The PDK used here is IHP SG13G2 with a modified .lib file: the timing, capacitance and power values were changed, while the .lef, .gds and wire RC files are unchanged. All results below are for the modified .lib, and differ from what the original PDK gives.

==> src/rtl/burst_framer.sv <==
// Burst framer: groups a valid/ready word stream into bursts, flagging the final
// word of each burst with o_last (full length, idle timeout or flush request).
module burst_framer #(
  parameter int BURST_LEN = 8,
  parameter int TIMEOUT   = 16,
  parameter int DATA_W    = 32
) (
  input  logic              clk,
  input  logic              rst,
  input  logic              i_valid,
  output logic              o_ready,
  input  logic [DATA_W-1:0] i_data,
  input  logic              i_flush,
  output logic              o_valid,
  input  logic              i_ready,
  output logic [DATA_W-1:0] o_data,
  output logic              o_last,
  output logic [15:0]       o_burst_count
);

  localparam logic [15:0] LEN      = 16'(BURST_LEN);
  localparam bit          TMO_EN   = (TIMEOUT != 0);
  localparam logic [15:0] IDLE_MAX = TMO_EN ? 16'(TIMEOUT - 1) : 16'd0;

  function automatic logic [15:0] sat_inc(input logic [15:0] v, input logic [15:0] lim);
    return (v >= lim) ? lim : v + 16'd1;
  endfunction

  logic              vld_p0;
  logic [DATA_W-1:0] data_p0;
  logic [15:0]       pos_p0;
  logic [15:0]       nxt_pos;
  logic [15:0]       idle_p0;

  logic        out_free;
  logic        accept;
  logic        full;
  logic        tmo_hit;
  logic        flush_hit;
  logic        push;
  logic        push_last;
  logic [15:0] pos_next;

  always_comb begin
    out_free  = !o_valid || i_ready;
    o_ready   = !rst && (!vld_p0 || out_free);
    accept    = i_valid && o_ready;
    full      = (pos_p0 == LEN);
    tmo_hit   = TMO_EN && (idle_p0 == IDLE_MAX) && !i_valid;
    flush_hit = i_flush && !i_valid;
    push      = vld_p0 && out_free && (full || accept || tmo_hit || flush_hit);
    // A full burst always closes; otherwise arriving data overrides timeout/flush
    push_last = full || !accept;
    pos_next  = push ? (push_last ? 16'd1 : pos_p0 + 16'd1) : nxt_pos;
  end

  // Stage p0: holding register
  always_ff @(posedge clk or posedge rst) begin
    if (rst) begin
      vld_p0  <= 1'b0;
      pos_p0  <= 16'd1;
      nxt_pos <= 16'd1;
      idle_p0 <= 16'd0;
    end else begin
      if (accept) begin
        vld_p0 <= 1'b1;
        pos_p0 <= pos_next;
      end else if (push) begin
        vld_p0 <= 1'b0;
      end
      if (push) begin
        nxt_pos <= pos_next;
      end
      if (accept || push) begin
        idle_p0 <= 16'd0;
      end else if (TMO_EN && vld_p0 && !i_valid) begin
        idle_p0 <= sat_inc(idle_p0, IDLE_MAX);
      end
    end
  end

  always_ff @(posedge clk) begin
    if (accept) begin
      data_p0 <= i_data;
    end
  end

  // Stage p1: registered output toward the downstream consumer
  always_ff @(posedge clk or posedge rst) begin
    if (rst) begin
      o_valid       <= 1'b0;
      o_data        <= '0;
      o_last        <= 1'b0;
      o_burst_count <= 16'd0;
    end else begin
      if (push) begin
        o_valid <= 1'b1;
        o_data  <= data_p0;
        o_last  <= push_last;
      end else if (i_ready) begin
        o_valid <= 1'b0;
      end
      if (o_valid && i_ready && o_last) begin
        o_burst_count <= o_burst_count + 16'd1;
      end
    end
  end

endmodule

==> config.mk <==
export PLATFORM = ihp-sg13g2
export DESIGN_NAME = burst_framer
export DESIGN_NICKNAME = d
export VERILOG_FILES = /design/src/rtl/burst_framer.sv
export SDC_FILE = /design/constraint.sdc
export NUM_CORES = 1
export LEC_CHECK = 0
export ABC_AREA = 0
export BUFFER_PORTS_ARGS = -buffer_cell sg13g2_buf_2
export CORE_MARGIN = 20
export CORE_UTILIZATION = 60
export CTS_CLUSTER_DIAMETER = 40
export DETAILED_ROUTE_END_ITERATION = 7
export GPL_ROUTABILITY_DRIVEN = 0
export GPL_TIMING_DRIVEN = 0
export LIB_FILES = /design/modified/sg13g2_stdcell_typ_1p20V_25C.lib
export PLACE_DENSITY = 0.86
export SKIP_CTS_REPAIR_TIMING = 1
export SLEW_MARGIN = 20
export SYNTH_ARGS = -nofsm -noshare
export SYNTH_HDL_FRONTEND = slang
export SYNTH_SLANG_ARGS = --single-unit
export TNS_END_PERCENT = 30
==> constraint.sdc <==
create_clock -name clk -period 5.8 [get_ports clk]
set_clock_uncertainty 0.05 [all_clocks]
set_input_delay 0.29 -clock clk [delete_from_list [all_inputs] [get_ports clk]]
set_output_delay 0.29 -clock clk [all_outputs]
set_load 0.03 [all_outputs]
==> ihp-sg13g2_excerpts/config.mk <==
# Some lines of ihp-sg13g2/config.mk
# A value set with ?= is a default, which the design's own settings replace.
export DONT_USE_CELLS += \
sg13g2_lgcp_1 \
sg13g2_sighold \
sg13g2_slgcp_1 \
sg13g2_dfrbp_2
export IO_PLACER_V ?= Metal2
export IO_PLACER_H ?= Metal3
export CORE_MARGIN ?= 17.5
export PLACE_DENSITY ?= 0.65
export MIN_ROUTING_LAYER    ?= Metal2
export MAX_ROUTING_LAYER    ?= Metal5
==> ihp-sg13g2_excerpts/tech.lef <==
# Some lines of ihp-sg13g2/lef/sg13g2_tech.lef
LAYER Metal2
  TYPE ROUTING ;
  DIRECTION VERTICAL ;
  PITCH 0.48 ;
  WIDTH 0.20 ;
END Metal2
LAYER Metal3
  TYPE ROUTING ;
  DIRECTION HORIZONTAL ;
  PITCH 0.42 ;
  WIDTH 0.20 ;
END Metal3
LAYER Metal4
  TYPE ROUTING ;
  DIRECTION VERTICAL ;
  PITCH 0.48 ;
  WIDTH 0.20 ;
END Metal4
LAYER Metal5
  TYPE ROUTING ;
  DIRECTION HORIZONTAL ;
  PITCH 0.42 ;
  WIDTH 0.20 ;
END Metal5
# Some lines of ihp-sg13g2/lef/sg13g2_stdcell.lef
SITE CoreSite
  CLASS CORE ;
  SIZE 0.48 BY 3.78 ;
END CoreSite
==> ihp-sg13g2_excerpts/setRC.tcl <==
# Some lines of ihp-sg13g2/setRC.tcl
# Resistance in kohm and capacitance in pF, per um of wire. Final timing uses extracted values instead.
set_layer_rc -layer Metal2 -resistance 2.53519E-03 -capacitance 1.69121E-04
set_layer_rc -layer Metal3 -resistance 1.54329E-03 -capacitance 1.82832E-04
set_layer_rc -layer Metal4 -resistance 6.31424E-04 -capacitance 1.66454E-04
set_layer_rc -layer Metal5 -resistance 6.84051E-04 -capacitance 8.57431E-05
set_wire_rc -signal -resistance 2.07259E-03 -capacitance 1.73072E-04
set_wire_rc -clock -resistance 2.48603E-03 -capacitance 1.44812E-04
==> ihp-sg13g2_excerpts/modified/cells.lib <==
/* modified .lib: these are not the original PDK's values */
/* An excerpt, not the whole library; the values are the modified ones that the flow read. It holds,
   for a selection of cell families, the type with the most instances after synthesis of run 1. It
   also covers part of the worst setup path after synthesis of run 1. Delay tables are given for
   some arcs of that path, cut to the rows and columns near its slews and loads. Where several
   tables fit an arc's edges, the slowest sets its delay; tables that set no delay on this path are
   left out. The other tables are samples, cut to their first index points. Other cells, attributes
   and tables are omitted. */
/* /design/modified/sg13g2_stdcell_typ_1p20V_25C.lib (modified) */
library (sg13g2_stdcell_typ_1p20V_25C) {
  delay_model : table_lookup;
  capacitive_load_unit (1,pf);
  leakage_power_unit : "1pW";
  time_unit : "1ns";
  voltage_unit : "1V";
  nom_voltage : 1.2;
  power_lut_template (POWER_7x7ds1) {
    variable_1 : input_transition_time;
    variable_2 : total_output_net_capacitance;
  }
  lu_table_template (TIMING_DELAY_7x7ds1) {
    variable_1 : input_net_transition;
    variable_2 : total_output_net_capacitance;
  }
  power_lut_template (passive_POWER_7x1ds1) {
    variable_1 : input_transition_time;
  }
  cell (sg13g2_a22oi_1) {
    area : 10.8486;
    cell_leakage_power : 234.682;
    pin (Y) {
      direction : "output";
      function : "!((A1*A2)+(B1*B2))";
      timing () {
        related_pin : "A1";
        timing_sense : negative_unate;
        timing_type : combinational;
        cell_rise (TIMING_DELAY_7x7ds1) {
          index_1 ("0.0186, 0.0966");
          index_2 ("0.001, 0.0234, 0.039");
          values ( \
            "0.0443417, 0.152151, 0.226108", \
            "0.067263, 0.179462, 0.253724" \
          );
        }
      }
    }
    pin (A1) {
      direction : "input";
      capacitance : 0.00307257;
    }
    pin (A2) {
      direction : "input";
      capacitance : 0.00306473;
    }
    pin (B1) {
      direction : "input";
      capacitance : 0.00300749;
    }
    pin (B2) {
      direction : "input";
      capacitance : 0.00298524;
    }
  }
  cell (sg13g2_and2_1) {
    area : 9.072;
    cell_leakage_power : 181.645;
    pin (X) {
      direction : "output";
      function : "(A*B)";
    }
    pin (A) {
      direction : "input";
      capacitance : 0.00256799;
    }
    pin (B) {
      direction : "input";
      capacitance : 0.00256148;
    }
  }
  cell (sg13g2_and4_1) {
    area : 14.5152;
    pin (X) {
      direction : "output";
      function : "(A*B*C*D)";
      timing () {
        related_pin : "D";
        timing_sense : positive_unate;
        timing_type : combinational;
        cell_rise (TIMING_DELAY_7x7ds1) {
          index_1 ("0.0186, 0.0966, 0.174, 0.3294, 0.6408");
          index_2 ("0.001, 0.0234");
          values ( \
            "0.117322, 0.186913", \
            "0.1408, 0.210712", \
            "0.158043, 0.228834", \
            "0.184554, 0.257622", \
            "0.224152, 0.30129" \
          );
        }
      }
    }
    pin (A) {
      direction : "input";
      capacitance : 0.00239347;
    }
    pin (B) {
      direction : "input";
      capacitance : 0.00252075;
    }
    pin (C) {
      direction : "input";
      capacitance : 0.0025161;
    }
    pin (D) {
      direction : "input";
      capacitance : 0.00252414;
    }
  }
  cell (sg13g2_buf_2) {
    area : 9.072;
    cell_leakage_power : 174.283;
    pin (X) {
      direction : "output";
      function : "A";
    }
    pin (A) {
      direction : "input";
      capacitance : 0.00309073;
    }
  }
  cell (sg13g2_buf_8) {
    area : 23.5872;
    pin (X) {
      direction : "output";
      function : "A";
      timing () {
        related_pin : "A";
        timing_sense : positive_unate;
        timing_type : combinational;
        cell_rise (TIMING_DELAY_7x7ds1) {
          index_1 ("0.0186, 0.0966, 0.174");
          index_2 ("0.001, 0.1872, 0.312");
          values ( \
            "0.0860404, 0.198215, 0.26577", \
            "0.144265, 0.25825, 0.325576", \
            "0.182145, 0.299154, 0.366335" \
          );
        }
      }
    }
    pin (A) {
      direction : "input";
      capacitance : 0.0101076;
    }
  }
  cell (sg13g2_dfrbpq_1) {
    area : 48.9888;
    cell_leakage_power : 714.722;
    pin (Q) {
      direction : "output";
      function : "IQ";
      timing () {
        related_pin : "CLK";
        timing_sense : non_unate;
        timing_type : rising_edge;
        cell_rise (TIMING_DELAY_7x7ds1) {
          index_1 ("0.0186, 0.0966");
          index_2 ("0.039, 0.0648");
          values ( \
            "0.323144, 0.410825", \
            "0.369823, 0.457068" \
          );
        }
      }
    }
    pin (CLK) {
      direction : "input";
      capacitance : 0.00290816;
      internal_power () {
        rise_power (passive_POWER_7x1ds1) {
          index_1 ("0.0186, 0.0966");
          values ( \
            "0.0148027, 0.0142851" \
          );
        }
      }
    }
    pin (D) {
      direction : "input";
      capacitance : 0.0014906;
    }
    pin (RESET_B) {
      direction : "input";
      capacitance : 0.00534099;
    }
    ff (IQ,IQN) {
      clear : "RESET_B'";
      clocked_on : "CLK";
      next_state : "D";
    }
  }
  cell (sg13g2_inv_1) {
    area : 5.4432;
    cell_leakage_power : 124.746;
    pin (Y) {
      direction : "output";
      function : "!(A)";
      timing () {
        related_pin : "A";
        timing_sense : negative_unate;
        timing_type : combinational;
        cell_rise (TIMING_DELAY_7x7ds1) {
          index_1 ("0.0186, 0.0966, 0.174");
          index_2 ("0.001, 0.0234");
          values ( \
            "0.027968, 0.11546", \
            "0.0541734, 0.173235", \
            "0.0672646, 0.219001" \
          );
        }
      }
    }
    pin (A) {
      direction : "input";
      capacitance : 0.00318287;
    }
  }
  cell (sg13g2_mux2_1) {
    area : 18.144;
    cell_leakage_power : 317.777;
    pin (X) {
      direction : "output";
      function : "(!S*A0)+(S*A1)";
      timing () {
        related_pin : "A0";
        timing_sense : positive_unate;
        timing_type : combinational;
        cell_rise (TIMING_DELAY_7x7ds1) {
          index_1 ("0.0186, 0.0966");
          index_2 ("0.001, 0.0234, 0.039");
          values ( \
            "0.0940926, 0.1782, 0.231068", \
            "0.136389, 0.220893, 0.273875" \
          );
        }
      }
      internal_power () {
        related_pin : "S";
        rise_power (POWER_7x7ds1) {
          index_1 ("0.0186, 0.0966, 0.174");
          index_2 ("0.001, 0.0234");
          values ( \
            "0.0122536, 0.0127674", \
            "0.0121303, 0.0126181", \
            "0.0120882, 0.0124804" \
          );
        }
      }
    }
    pin (A0) {
      direction : "input";
      capacitance : 0.00255811;
    }
    pin (A1) {
      direction : "input";
      capacitance : 0.00265384;
    }
    pin (S) {
      direction : "input";
      capacitance : 0.00464629;
    }
  }
  cell (sg13g2_nand2_1) {
    area : 7.2576;
    cell_leakage_power : 81.2456;
    pin (Y) {
      direction : "output";
      function : "!(A*B)";
    }
    pin (A) {
      direction : "input";
      capacitance : 0.00380943;
    }
    pin (B) {
      direction : "input";
      capacitance : 0.00393112;
    }
  }
  cell (sg13g2_nand4_1) {
    area : 10.8864;
    pin (Y) {
      direction : "output";
      function : "!(A*B*C*D)";
      timing () {
        related_pin : "B";
        timing_sense : negative_unate;
        timing_type : combinational;
        cell_fall (TIMING_DELAY_7x7ds1) {
          index_1 ("0.174, 0.3294");
          index_2 ("0.0234, 0.039");
          values ( \
            "0.389494, 0.544291", \
            "0.458535, 0.619794" \
          );
        }
      }
    }
    pin (A) {
      direction : "input";
      capacitance : 0.00378976;
    }
    pin (B) {
      direction : "input";
      capacitance : 0.00397365;
    }
    pin (C) {
      direction : "input";
      capacitance : 0.00399837;
    }
    pin (D) {
      direction : "input";
      capacitance : 0.00395913;
    }
  }
  cell (sg13g2_nor2_1) {
    area : 7.2576;
    cell_leakage_power : 132.678;
    pin (Y) {
      direction : "output";
      function : "!(A+B)";
    }
    pin (A) {
      direction : "input";
      capacitance : 0.00389207;
    }
    pin (B) {
      direction : "input";
      capacitance : 0.0037364;
    }
  }
  cell (sg13g2_nor4_2) {
    area : 21.7728;
    pin (Y) {
      direction : "output";
      function : "!(A+B+C+D)";
      timing () {
        related_pin : "B";
        timing_sense : negative_unate;
        timing_type : combinational;
        cell_rise (TIMING_DELAY_7x7ds1) {
          index_1 ("0.3294, 0.6408");
          index_2 ("0.001, 0.0468");
          values ( \
            "0.157352, 0.431854", \
            "0.182607, 0.497763" \
          );
        }
      }
    }
    pin (A) {
      direction : "input";
      capacitance : 0.00737137;
    }
    pin (B) {
      direction : "input";
      capacitance : 0.00731796;
    }
    pin (C) {
      direction : "input";
      capacitance : 0.00726024;
    }
    pin (D) {
      direction : "input";
      capacitance : 0.00708348;
    }
  }
  cell (sg13g2_o21ai_1) {
    area : 9.072;
    cell_leakage_power : 241.882;
    pin (Y) {
      direction : "output";
      function : "!((A1+A2)*B1)";
      timing () {
        related_pin : "A1";
        timing_sense : negative_unate;
        timing_type : combinational;
        cell_rise (TIMING_DELAY_7x7ds1) {
          index_1 ("0.0186, 0.0966, 0.174");
          index_2 ("0.001, 0.0234");
          values ( \
            "0.0969202, 0.324259", \
            "0.138255, 0.371246", \
            "0.165132, 0.411459" \
          );
        }
      }
      internal_power () {
        related_pin : "B1";
        rise_power (POWER_7x7ds1) {
          index_1 ("0.0186, 0.0966, 0.174");
          index_2 ("0.001, 0.0234, 0.039");
          values ( \
            "0.00158805, 0.00206962, 0.00206247", \
            "0.00144423, 0.0018483, 0.00188484", \
            "0.00158327, 0.00171265, 0.00184052" \
          );
        }
      }
    }
    pin (A1) {
      direction : "input";
      capacitance : 0.00350641;
    }
    pin (A2) {
      direction : "input";
      capacitance : 0.00347422;
    }
    pin (B1) {
      direction : "input";
      capacitance : 0.00333802;
    }
  }
  cell (sg13g2_or2_1) {
    area : 9.072;
    cell_leakage_power : 140.172;
    pin (X) {
      direction : "output";
      function : "(A+B)";
      timing () {
        related_pin : "A";
        timing_sense : positive_unate;
        timing_type : combinational;
        cell_rise (TIMING_DELAY_7x7ds1) {
          index_1 ("0.0186, 0.0966, 0.174");
          index_2 ("0.001, 0.0234, 0.039");
          values ( \
            "0.0462207, 0.10032, 0.135935", \
            "0.0766949, 0.131223, 0.166881", \
            "0.0963475, 0.151588, 0.187213" \
          );
        }
      }
    }
    pin (A) {
      direction : "input";
      capacitance : 0.00222187;
    }
    pin (B) {
      direction : "input";
      capacitance : 0.00206741;
    }
  }
  cell (sg13g2_tiehi) {
    area : 7.2576;
    cell_leakage_power : 116.713;
    pin (L_HI) {
      direction : "output";
      function : "1";
    }
  }
  cell (sg13g2_xnor2_1) {
    area : 14.5152;
    cell_leakage_power : 358.371;
    pin (Y) {
      direction : "output";
      function : "!(A^B)";
      timing () {
        related_pin : "B";
        timing_sense : positive_unate;
        timing_type : combinational;
        when : "A";
        cell_fall (TIMING_DELAY_7x7ds1) {
          index_1 ("0.0966, 0.174");
          index_2 ("0.001, 0.0234");
          values ( \
            "0.109156, 0.207502", \
            "0.130985, 0.230546" \
          );
        }
      }
    }
    pin (A) {
      direction : "input";
      capacitance : 0.00674615;
    }
    pin (B) {
      direction : "input";
      capacitance : 0.00610597;
    }
  }
}
Results with the modified .lib:
# Use of the excerpt's cells after synthesis of run 1
# synth_cell_usage
lib_cell,count,total_area_um2
dfrbpq_1,119,5829.7
mux2_1,66,1197.5
o21ai_1,43,390.1
nand2_1,36,261.3
xnor2_1,24,348.4
inv_1,22,119.8
nor2_1,18,130.6
buf_2,13,117.9
a22oi_1,9,97.6
nand4_1,6,65.3
and2_1,5,45.4
and4_1,4,58.1
or2_1,3,27.2
buf_8,2,47.2
nor4_2,1,21.8
tiehi,1,7.3
types not in the excerpt (12),77,771.1
total,449,9536.1

# Slew, load and delay along the worst setup path after synthesis of run 1
# OpenSTA, ideal clock, no wires.
# synth_path_start
path_kind,flip-flop to flip-flop
launch_clk_at_ns,0.0000
# synth_path_arcs
lib_cell,arc,edge_in_out,input_transition_ns,fanout,load_cap_pF,arc_delay_ns
dfrbpq_1,CLK -> Q,rise -> rise,0.0000,5,0.0450,0.3326
nand4_1,B -> Y,rise -> fall,0.2316,5,0.0249,0.4302
nor4_2,B -> Y,fall -> rise,0.3928,4,0.0170,0.2614
and4_1,D -> X,rise -> rise,0.2107,1,0.0103,0.1938
buf_8,A -> X,rise -> rise,0.0596,4,0.0170,0.1264
and4_1,D -> X,rise -> rise,0.0369,1,0.0103,0.1517
buf_8,A -> X,rise -> rise,0.0596,4,0.0186,0.1273
nand4_1,D -> Y,rise -> fall,0.0381,1,0.0061,0.1624
xnor2_1,B -> Y,fall -> fall,0.1713,1,0.0015,0.1325
# synth_path_end
arrival_ns,1.9182
required_time_ns,5.5933
setup_slack_ns,3.6751

Results with the modified .lib:
==> impl_metrics.json, run 1 <==
{
  "outcome": "complete, but fails checks",
  "violations": "fanout limit",
  "crit_type": "reg2reg",
  "power.density_nw_per_um2": 297,
  "netlist_area_um2": 9540,
  "grt_pass1_wl_um": 28800,
  "hp-start": "i_valid",
  "hold_depth": 3,
  "drv_fanout": 1,
  "placement.setup.worst_slack_ps": 3170,
  "tritoncts": "built",
  "tightest_slew_ps": 512,
  "drive_gt1_share_pct": 23.7,
  "die_y_um": 166,
  "overflow": 0,
  "h-tree-depth": 5,
  "rsz0062_at_grt": "no",
  "finalNonFillerCells": 692,
  "die_x_um": 166,
  "yosys_warnings": 1,
  "final_antenna_net_count": 0,
  "min_period_ps": 2770,
  "antennaDiodeCount": 0,
  "first_global_vias": 4085,
  "seq_area_frac_synth_pct": 61.1,
  "intPower_w": 0.00287,
  "wl_um": 21500,
  "drt_iter0_markers": 302,
  "ys_types": 28,
  "p_clk_share_pct": 24.2,
  "seq_area_um2": 5830,
  "vdd_drop_max_mv": 3.59,
  "required_ps": 6340,
  "synth_seq_cells": 119,
  "cp-end-kind": "flop",
  "dp.cells": 599,
  "tap_cells": 0,
  "rrSetupSlack_ps": 3030,
  "io_pins": 88,
  "clockRootBuffer": "buf_4",
  "avgViaCountPerCell": 6.30,
  "cts_max_path_buffers": 3,
  "post-route-util_pct": 80.8,
  "coreArea_um2": 15200,
  "cts_sinks": 119,
  "firstDrtPassIters": 4,
  "final_cell_mix": "dfrbpq_1 (119), buf_2 (109), mux2_1 (66)",
  "grt_max_degree": 17,
  "clk_latency_ps": 750,
  "synthCells": 449,
  "initial_utilization_pct": 62.7,
  "hold_viol": 0,
  "syn_area_per_cell_um2": 21.2,
  "setup_viol": 0,
  "worstHoldPathType": "in2reg",
  "max_freq_ghz": 0.361,
  "final_common_cell": "dfrbpq_1",
  "cp_num_cells": 10,
  "path_clk_slew_ps": 60,
  "timing.rr.end": "o_data[18]",
  "fillers": 465,
  "fin_tns_setup_ps": 0,
  "finalCritPeriodShare_pct": 47.8,
  "drc": 0,
  "switching_share_pct": 21.2,
  "cts_made_buffers": 49,
  "hpwl_um": 13400,
  "r2r_cells": 10,
  "dpl-instance-area_um2": 10800,
  "antenna_found_initial": 0,
  "cp_common_cell": "buf_2",
  "dieArea_um2": 27600,
  "slew_violations": 0,
  "combPwrFrac_pct": 20.9,
  "grt_usage_pct": 9.02,
  "rows": 32,
  "path_buf_inv": 5,
  "final_nets": 722,
  "routedWlPerCell_um": 31.1,
  "start_kind": "flop",
  "critical_path.cell_chain": "buf_2 -> nor4_1 -> nand3_1 -> nor2_1 -> o21ai_1 -> buf_2 -> buf_1 -> buf_2 -> buf_1 -> mux2_1",
  "num_vias": 4362,
  "max-cap-violations": 0,
  "path_max_fanout": 8,
  "numPortBuffers": 87,
  "setup_slack_ps": 3030,
  "area_delta_synth_final_pct": 28.9,
  "seqPwrFrac_pct": 55.0,
  "slew_headroom_pct": 79.6,
  "final_design_area_no_fill_um2": 12300,
  "critical-path-top-delay-family": "buffers and inverters",
  "hold_path_end": "pos_p0[15]",
  "multi_input_area_um2": 3300,
  "power_leakage_nw": 483,
  "crit_arrival_ps": 3310,
  "r2r-start": "pos_p0[13]",
  "netSwitchingPower_w": 0.000772,
  "cpMaxStageDelayCell": "buf_1",
  "crit_path_max_incr_delay_ps": 360
}
[how the worst max path moves through the flow]
stage                       to  slack, ps       start
CTS                 pos_p0[10]       3150  pos_p0[13]
global placement    o_data[10]       2120         rst
global route        o_data[18]       2880  pos_p0[13]
floorplan           idle_p0[0]       3000         rst
detailed placement   o_data[4]       3170     i_ready
finish              o_data[18]       3030  pos_p0[13]
[worst register-to-register path, stage delays in order (launching register included)]
cell	delay [ps]
dfrbpq_1	220
buf_2	170
nor4_1	320
nand3_1	250
nor2_1	110
o21ai_1	120
buf_2	180
buf_1	270
buf_2	260
buf_1	360
mux2_1	290
[Yosys cell counts (all sizes together)]
cell type | number | area share, %
a21o | 5 | 0.67
a21oi | 7 | 0.67
a22oi | 9 | 1.0
and2 | 5 | 0.48
and4 | 4 | 0.61
buf | 29 | 2.9
dfrbpq | 119 | 61
inv | 22 | 1.3
mux2 | 66 | 13
nand2 | 36 | 2.7
nand2b | 2 | 0.19
nand3 | 14 | 1.3
nand3b | 4 | 0.53
nand4 | 6 | 0.68
nor2 | 18 | 1.4
nor2b | 6 | 0.57
nor3 | 13 | 1.3
nor4 | 7 | 0.91
o21ai | 43 | 4.1
or2 | 3 | 0.29
tiehi | 1 | 0.076
xnor2 | 24 | 3.7
xor2 | 6 | 0.91
[state kept, by name (all words and copies together), names as in the netlist]
signal         count
vld_p0             1
o_valid            1
data_p0           32
pos_p0            16
nxt_pos           16
o_data            32
o_burst_count     16
o_last             1
idle_p0            4
[through the flow]
step / total power [W] / hold WS [ps]
after floorplan: 0.00248 / 262
after global placement: 0.00269 / 274
after detailed placement: 0.00274 / 283
after CTS: 0.00360 / -270
after global routing: 0.00375 / -8.17
final: 0.00365 / 22.2
[layout make-up]
cell class | count | area share, %
multi-input cells | 278 | 26.8
repair buffers | 154 | 13.0
plain buffers | 29 | 2.29
flip-flops and latches | 119 | 47.4
inverters | 22 | 0.974
tie cells | 32 | 1.89
clock buffers | 58 | 7.63
[kinds of logic after synthesis]
kind of cell | Yosys count | share of synthesized area [%]
mux | 66 | 12.6
buf+inv | 51 | 4.20
xor+xnor | 30 | 4.57
compound gates | 64 | 6.45
flops | 119 | 61.1
other cells | 1 | 0.0761
simple gates | 118 | 11.0
[layer usage]
layer,global-route usage [%],up-vias,wire (um)
Metal2,24.7,2060,12200
Metal3,12.4,218,7910
Metal4,0.471,0,1430
Metal1,-,2084,-
Metal5,0,-,0
[power by group through the flow]
| stage | logic (W) | clock network [W] | registers, W |
|---|---|---|---|
| final | 0.000761 | 0.000881 | 0.00200 |
| after CTS | 0.000727 | 0.000872 | 0.00200 |
| after global placement | 0.000679 | 0 | 0.00201 |
| after detailed placement | 0.000721 | 0 | 0.00202 |
| after floorplan | 0.000359 | 0 | 0.00212 |
| after global routing | 0.000805 | 0.000921 | 0.00202 |
(Power assumes the default switching activity.)
==> run 2, diff against run 1 <==
CORE_UTILIZATION = 50   (was 60)
PLACE_DENSITY = 0.76   (was 0.86)
clock period = 2.35 ns   (was 5.8 ns; I/O delays follow)
Results with the modified .lib:
==> impl_metrics.json, run 2 (synthesis results as in run 1) <==
{
  "p_clk_share_pct": 24.0,
  "wl_um": 18800,
  "num_vias": 4095,
  "h-tree-depth": 5,
  "crit_path_max_incr_delay_ps": 330,
  "crit_type": "reg2reg",
  "first_global_vias": 4087,
  "critical-path-top-delay-family": "buffers and inverters",
  "drc": 0,
  "tritoncts": "built",
  "vdd_drop_max_mv": 7.56,
  "initial_utilization_pct": 52.3,
  "tightest_slew_ps": 455,
  "worstHoldPathType": "in2reg",
  "path_clk_slew_ps": 60,
  "intPower_w": 0.00713,
  "firstDrtPassIters": 4,
  "route.top_layer_used": "Metal4",
  "seqPwrFrac_pct": 55.1,
  "max-cap-violations": 0,
  "required_ps": 2910,
  "finalNonFillerCells": 692,
  "grt_usage_pct": 7.69,
  "cts_sinks": 119,
  "finalCritPeriodShare_pct": 93.8,
  "min_period_ps": 2210,
  "grt_pass1_wl_um": 27800,
  "placement.setup.worst_slack_ps": -256,
  "wl_metal3_um": 8010,
  "netSwitchingPower_w": 0.00181,
  "coreArea_um2": 18200,
  "hpwl_um": 13300,
  "setup_slack_ps": 145,
  "die_y_um": 178,
  "slew_headroom_pct": 81.8,
  "cp_common_cell": "buf_1",
  "outcome": "complete, but fails checks",
  "grt_max_degree": 17,
  "path_max_fanout": 8,
  "fin_tns_setup_ps": 0,
  "io_pins": 88,
  "cpMaxStageDelayCell": "buf_1",
  "violations": "fanout limit",
  "switching_share_pct": 20.2,
  "critical_path.cell_chain": "buf_1 -> a21oi_2 -> and2_1 -> buf_1 -> buf_1 -> buf_1 -> buf_2 -> mux2_1",
  "avgViaCountPerCell": 5.92,
  "antennaDiodeCount": 0,
  "power_leakage_nw": 808,
  "finalPower_w": 0.00894,
  "area_delta_synth_final_pct": 29.8,
  "slew_violations": 0,
  "antenna_found_initial": 0,
  "routedWlPerCell_um": 27.2,
  "dp.cells": 598,
  "drt_iter0_markers": 193,
  "final_nets": 722,
  "combPwrFrac_pct": 20.9,
  "crit_arrival_ps": 2760,
  "cts_made_buffers": 49,
  "path_buf_inv": 5,
  "drive_gt1_share_pct": 25.7,
  "power.density_nw_per_um2": 722,
  "start_kind": "flop",
  "cts_max_path_buffers": 3,
  "route.metal4.wl_um": 671,
  "final_antenna_net_count": 0,
  "max_freq_ghz": 0.453,
  "setup_viol": 0,
  "tap_cells": 0,
  "final_cell_mix": "dfrbpq_1 (119), buf_2 (114), mux2_1 (66)",
  "holdWs_ps": 62.0,
  "hold_viol": 0,
  "top_regs": "data_p0 x32, o_data x32",
  "cp-end-kind": "flop",
  "clockRootBuffer": "buf_4",
  "clk_latency_ps": 760,
  "rrSetupSlack_ps": 140,
  "final_common_cell": "dfrbpq_1",
  "drv_fanout": 1,
  "die_x_um": 178,
  "numPortBuffers": 87,
  "metal2_length_um": 10100,
  "rows": 35,
  "dieArea_um2": 31700,
  "overflow": 0
}
[run 2: path summary, 6_finish.rpt]
kind	startpoint	to	depth (start not counted)
max	vld_p0	data_p0[17]	8
min	i_flush	idle_p0[3]	6
max reg2reg	vld_p0	data_p0[17]	8
min reg2reg	nxt_pos[1]	nxt_pos[1]	1
max in group asynchronous	rst	o_burst_count[11]	7
min in group asynchronous	rst	o_data[26]	4
[run 2: area by class of cell]
| cell class | count | area (um^2) |
|---|---|---|
| Buffer | 29 | 281 |
| Clock buffer | 58 | 938 |
| Fill cell | 808 | 5840 |
| Inverter | 22 | 122 |
| Multi-Input combinational cell | 278 | 3310 |
| Sequential cell | 119 | 5830 |
| Tie cell | 32 | 232 |
| Timing Repair Buffer | 154 | 1660 |
[run 2: metrics by stage]
| step | utilization, % | cell area (um^2) |
|---|---|---|
| final | 67.9 | 12400 |
| after global routing | 67.9 | 12400 |
| after CTS | 64.3 | 11700 |
| after detailed placement | 59.1 | 10800 |
| after global placement | 57.9 | 10600 |
| after floorplan | - | 9760 |
[run 2: power by group through the flow]
stage / logic (W) / registers, W / clock network, W
6_report: 0.00187 / 0.00492 / 0.00215
5_1_grt: 0.00199 / 0.00497 / 0.00227
4_1_cts: 0.00178 / 0.00492 / 0.00216
3_5_place_dp: 0.00177 / 0.00498 / 0
3_3_place_gp: 0.00169 / 0.00496 / 0
2_1_floorplan: 0.000886 / 0.00522 / 0
[run 2: worst reg2reg max path: cells and delay by family (launching register included)]
family	cells	stage delay (ps)
multiplexers	1	270
AND/OR/NAND/NOR	1	100
buffers and inverters	5	1290
AO/OA/AOI/OAI	1	130
flip-flops	1	220
[run 2: metal layers]
metal | global-route usage, % | vias up
Metal3 | 11.9 | 100
Metal2 | 19.6 | 1910
Metal1 | - | 2085
Metal5 | 0 | -
Metal4 | 0.173 | 0
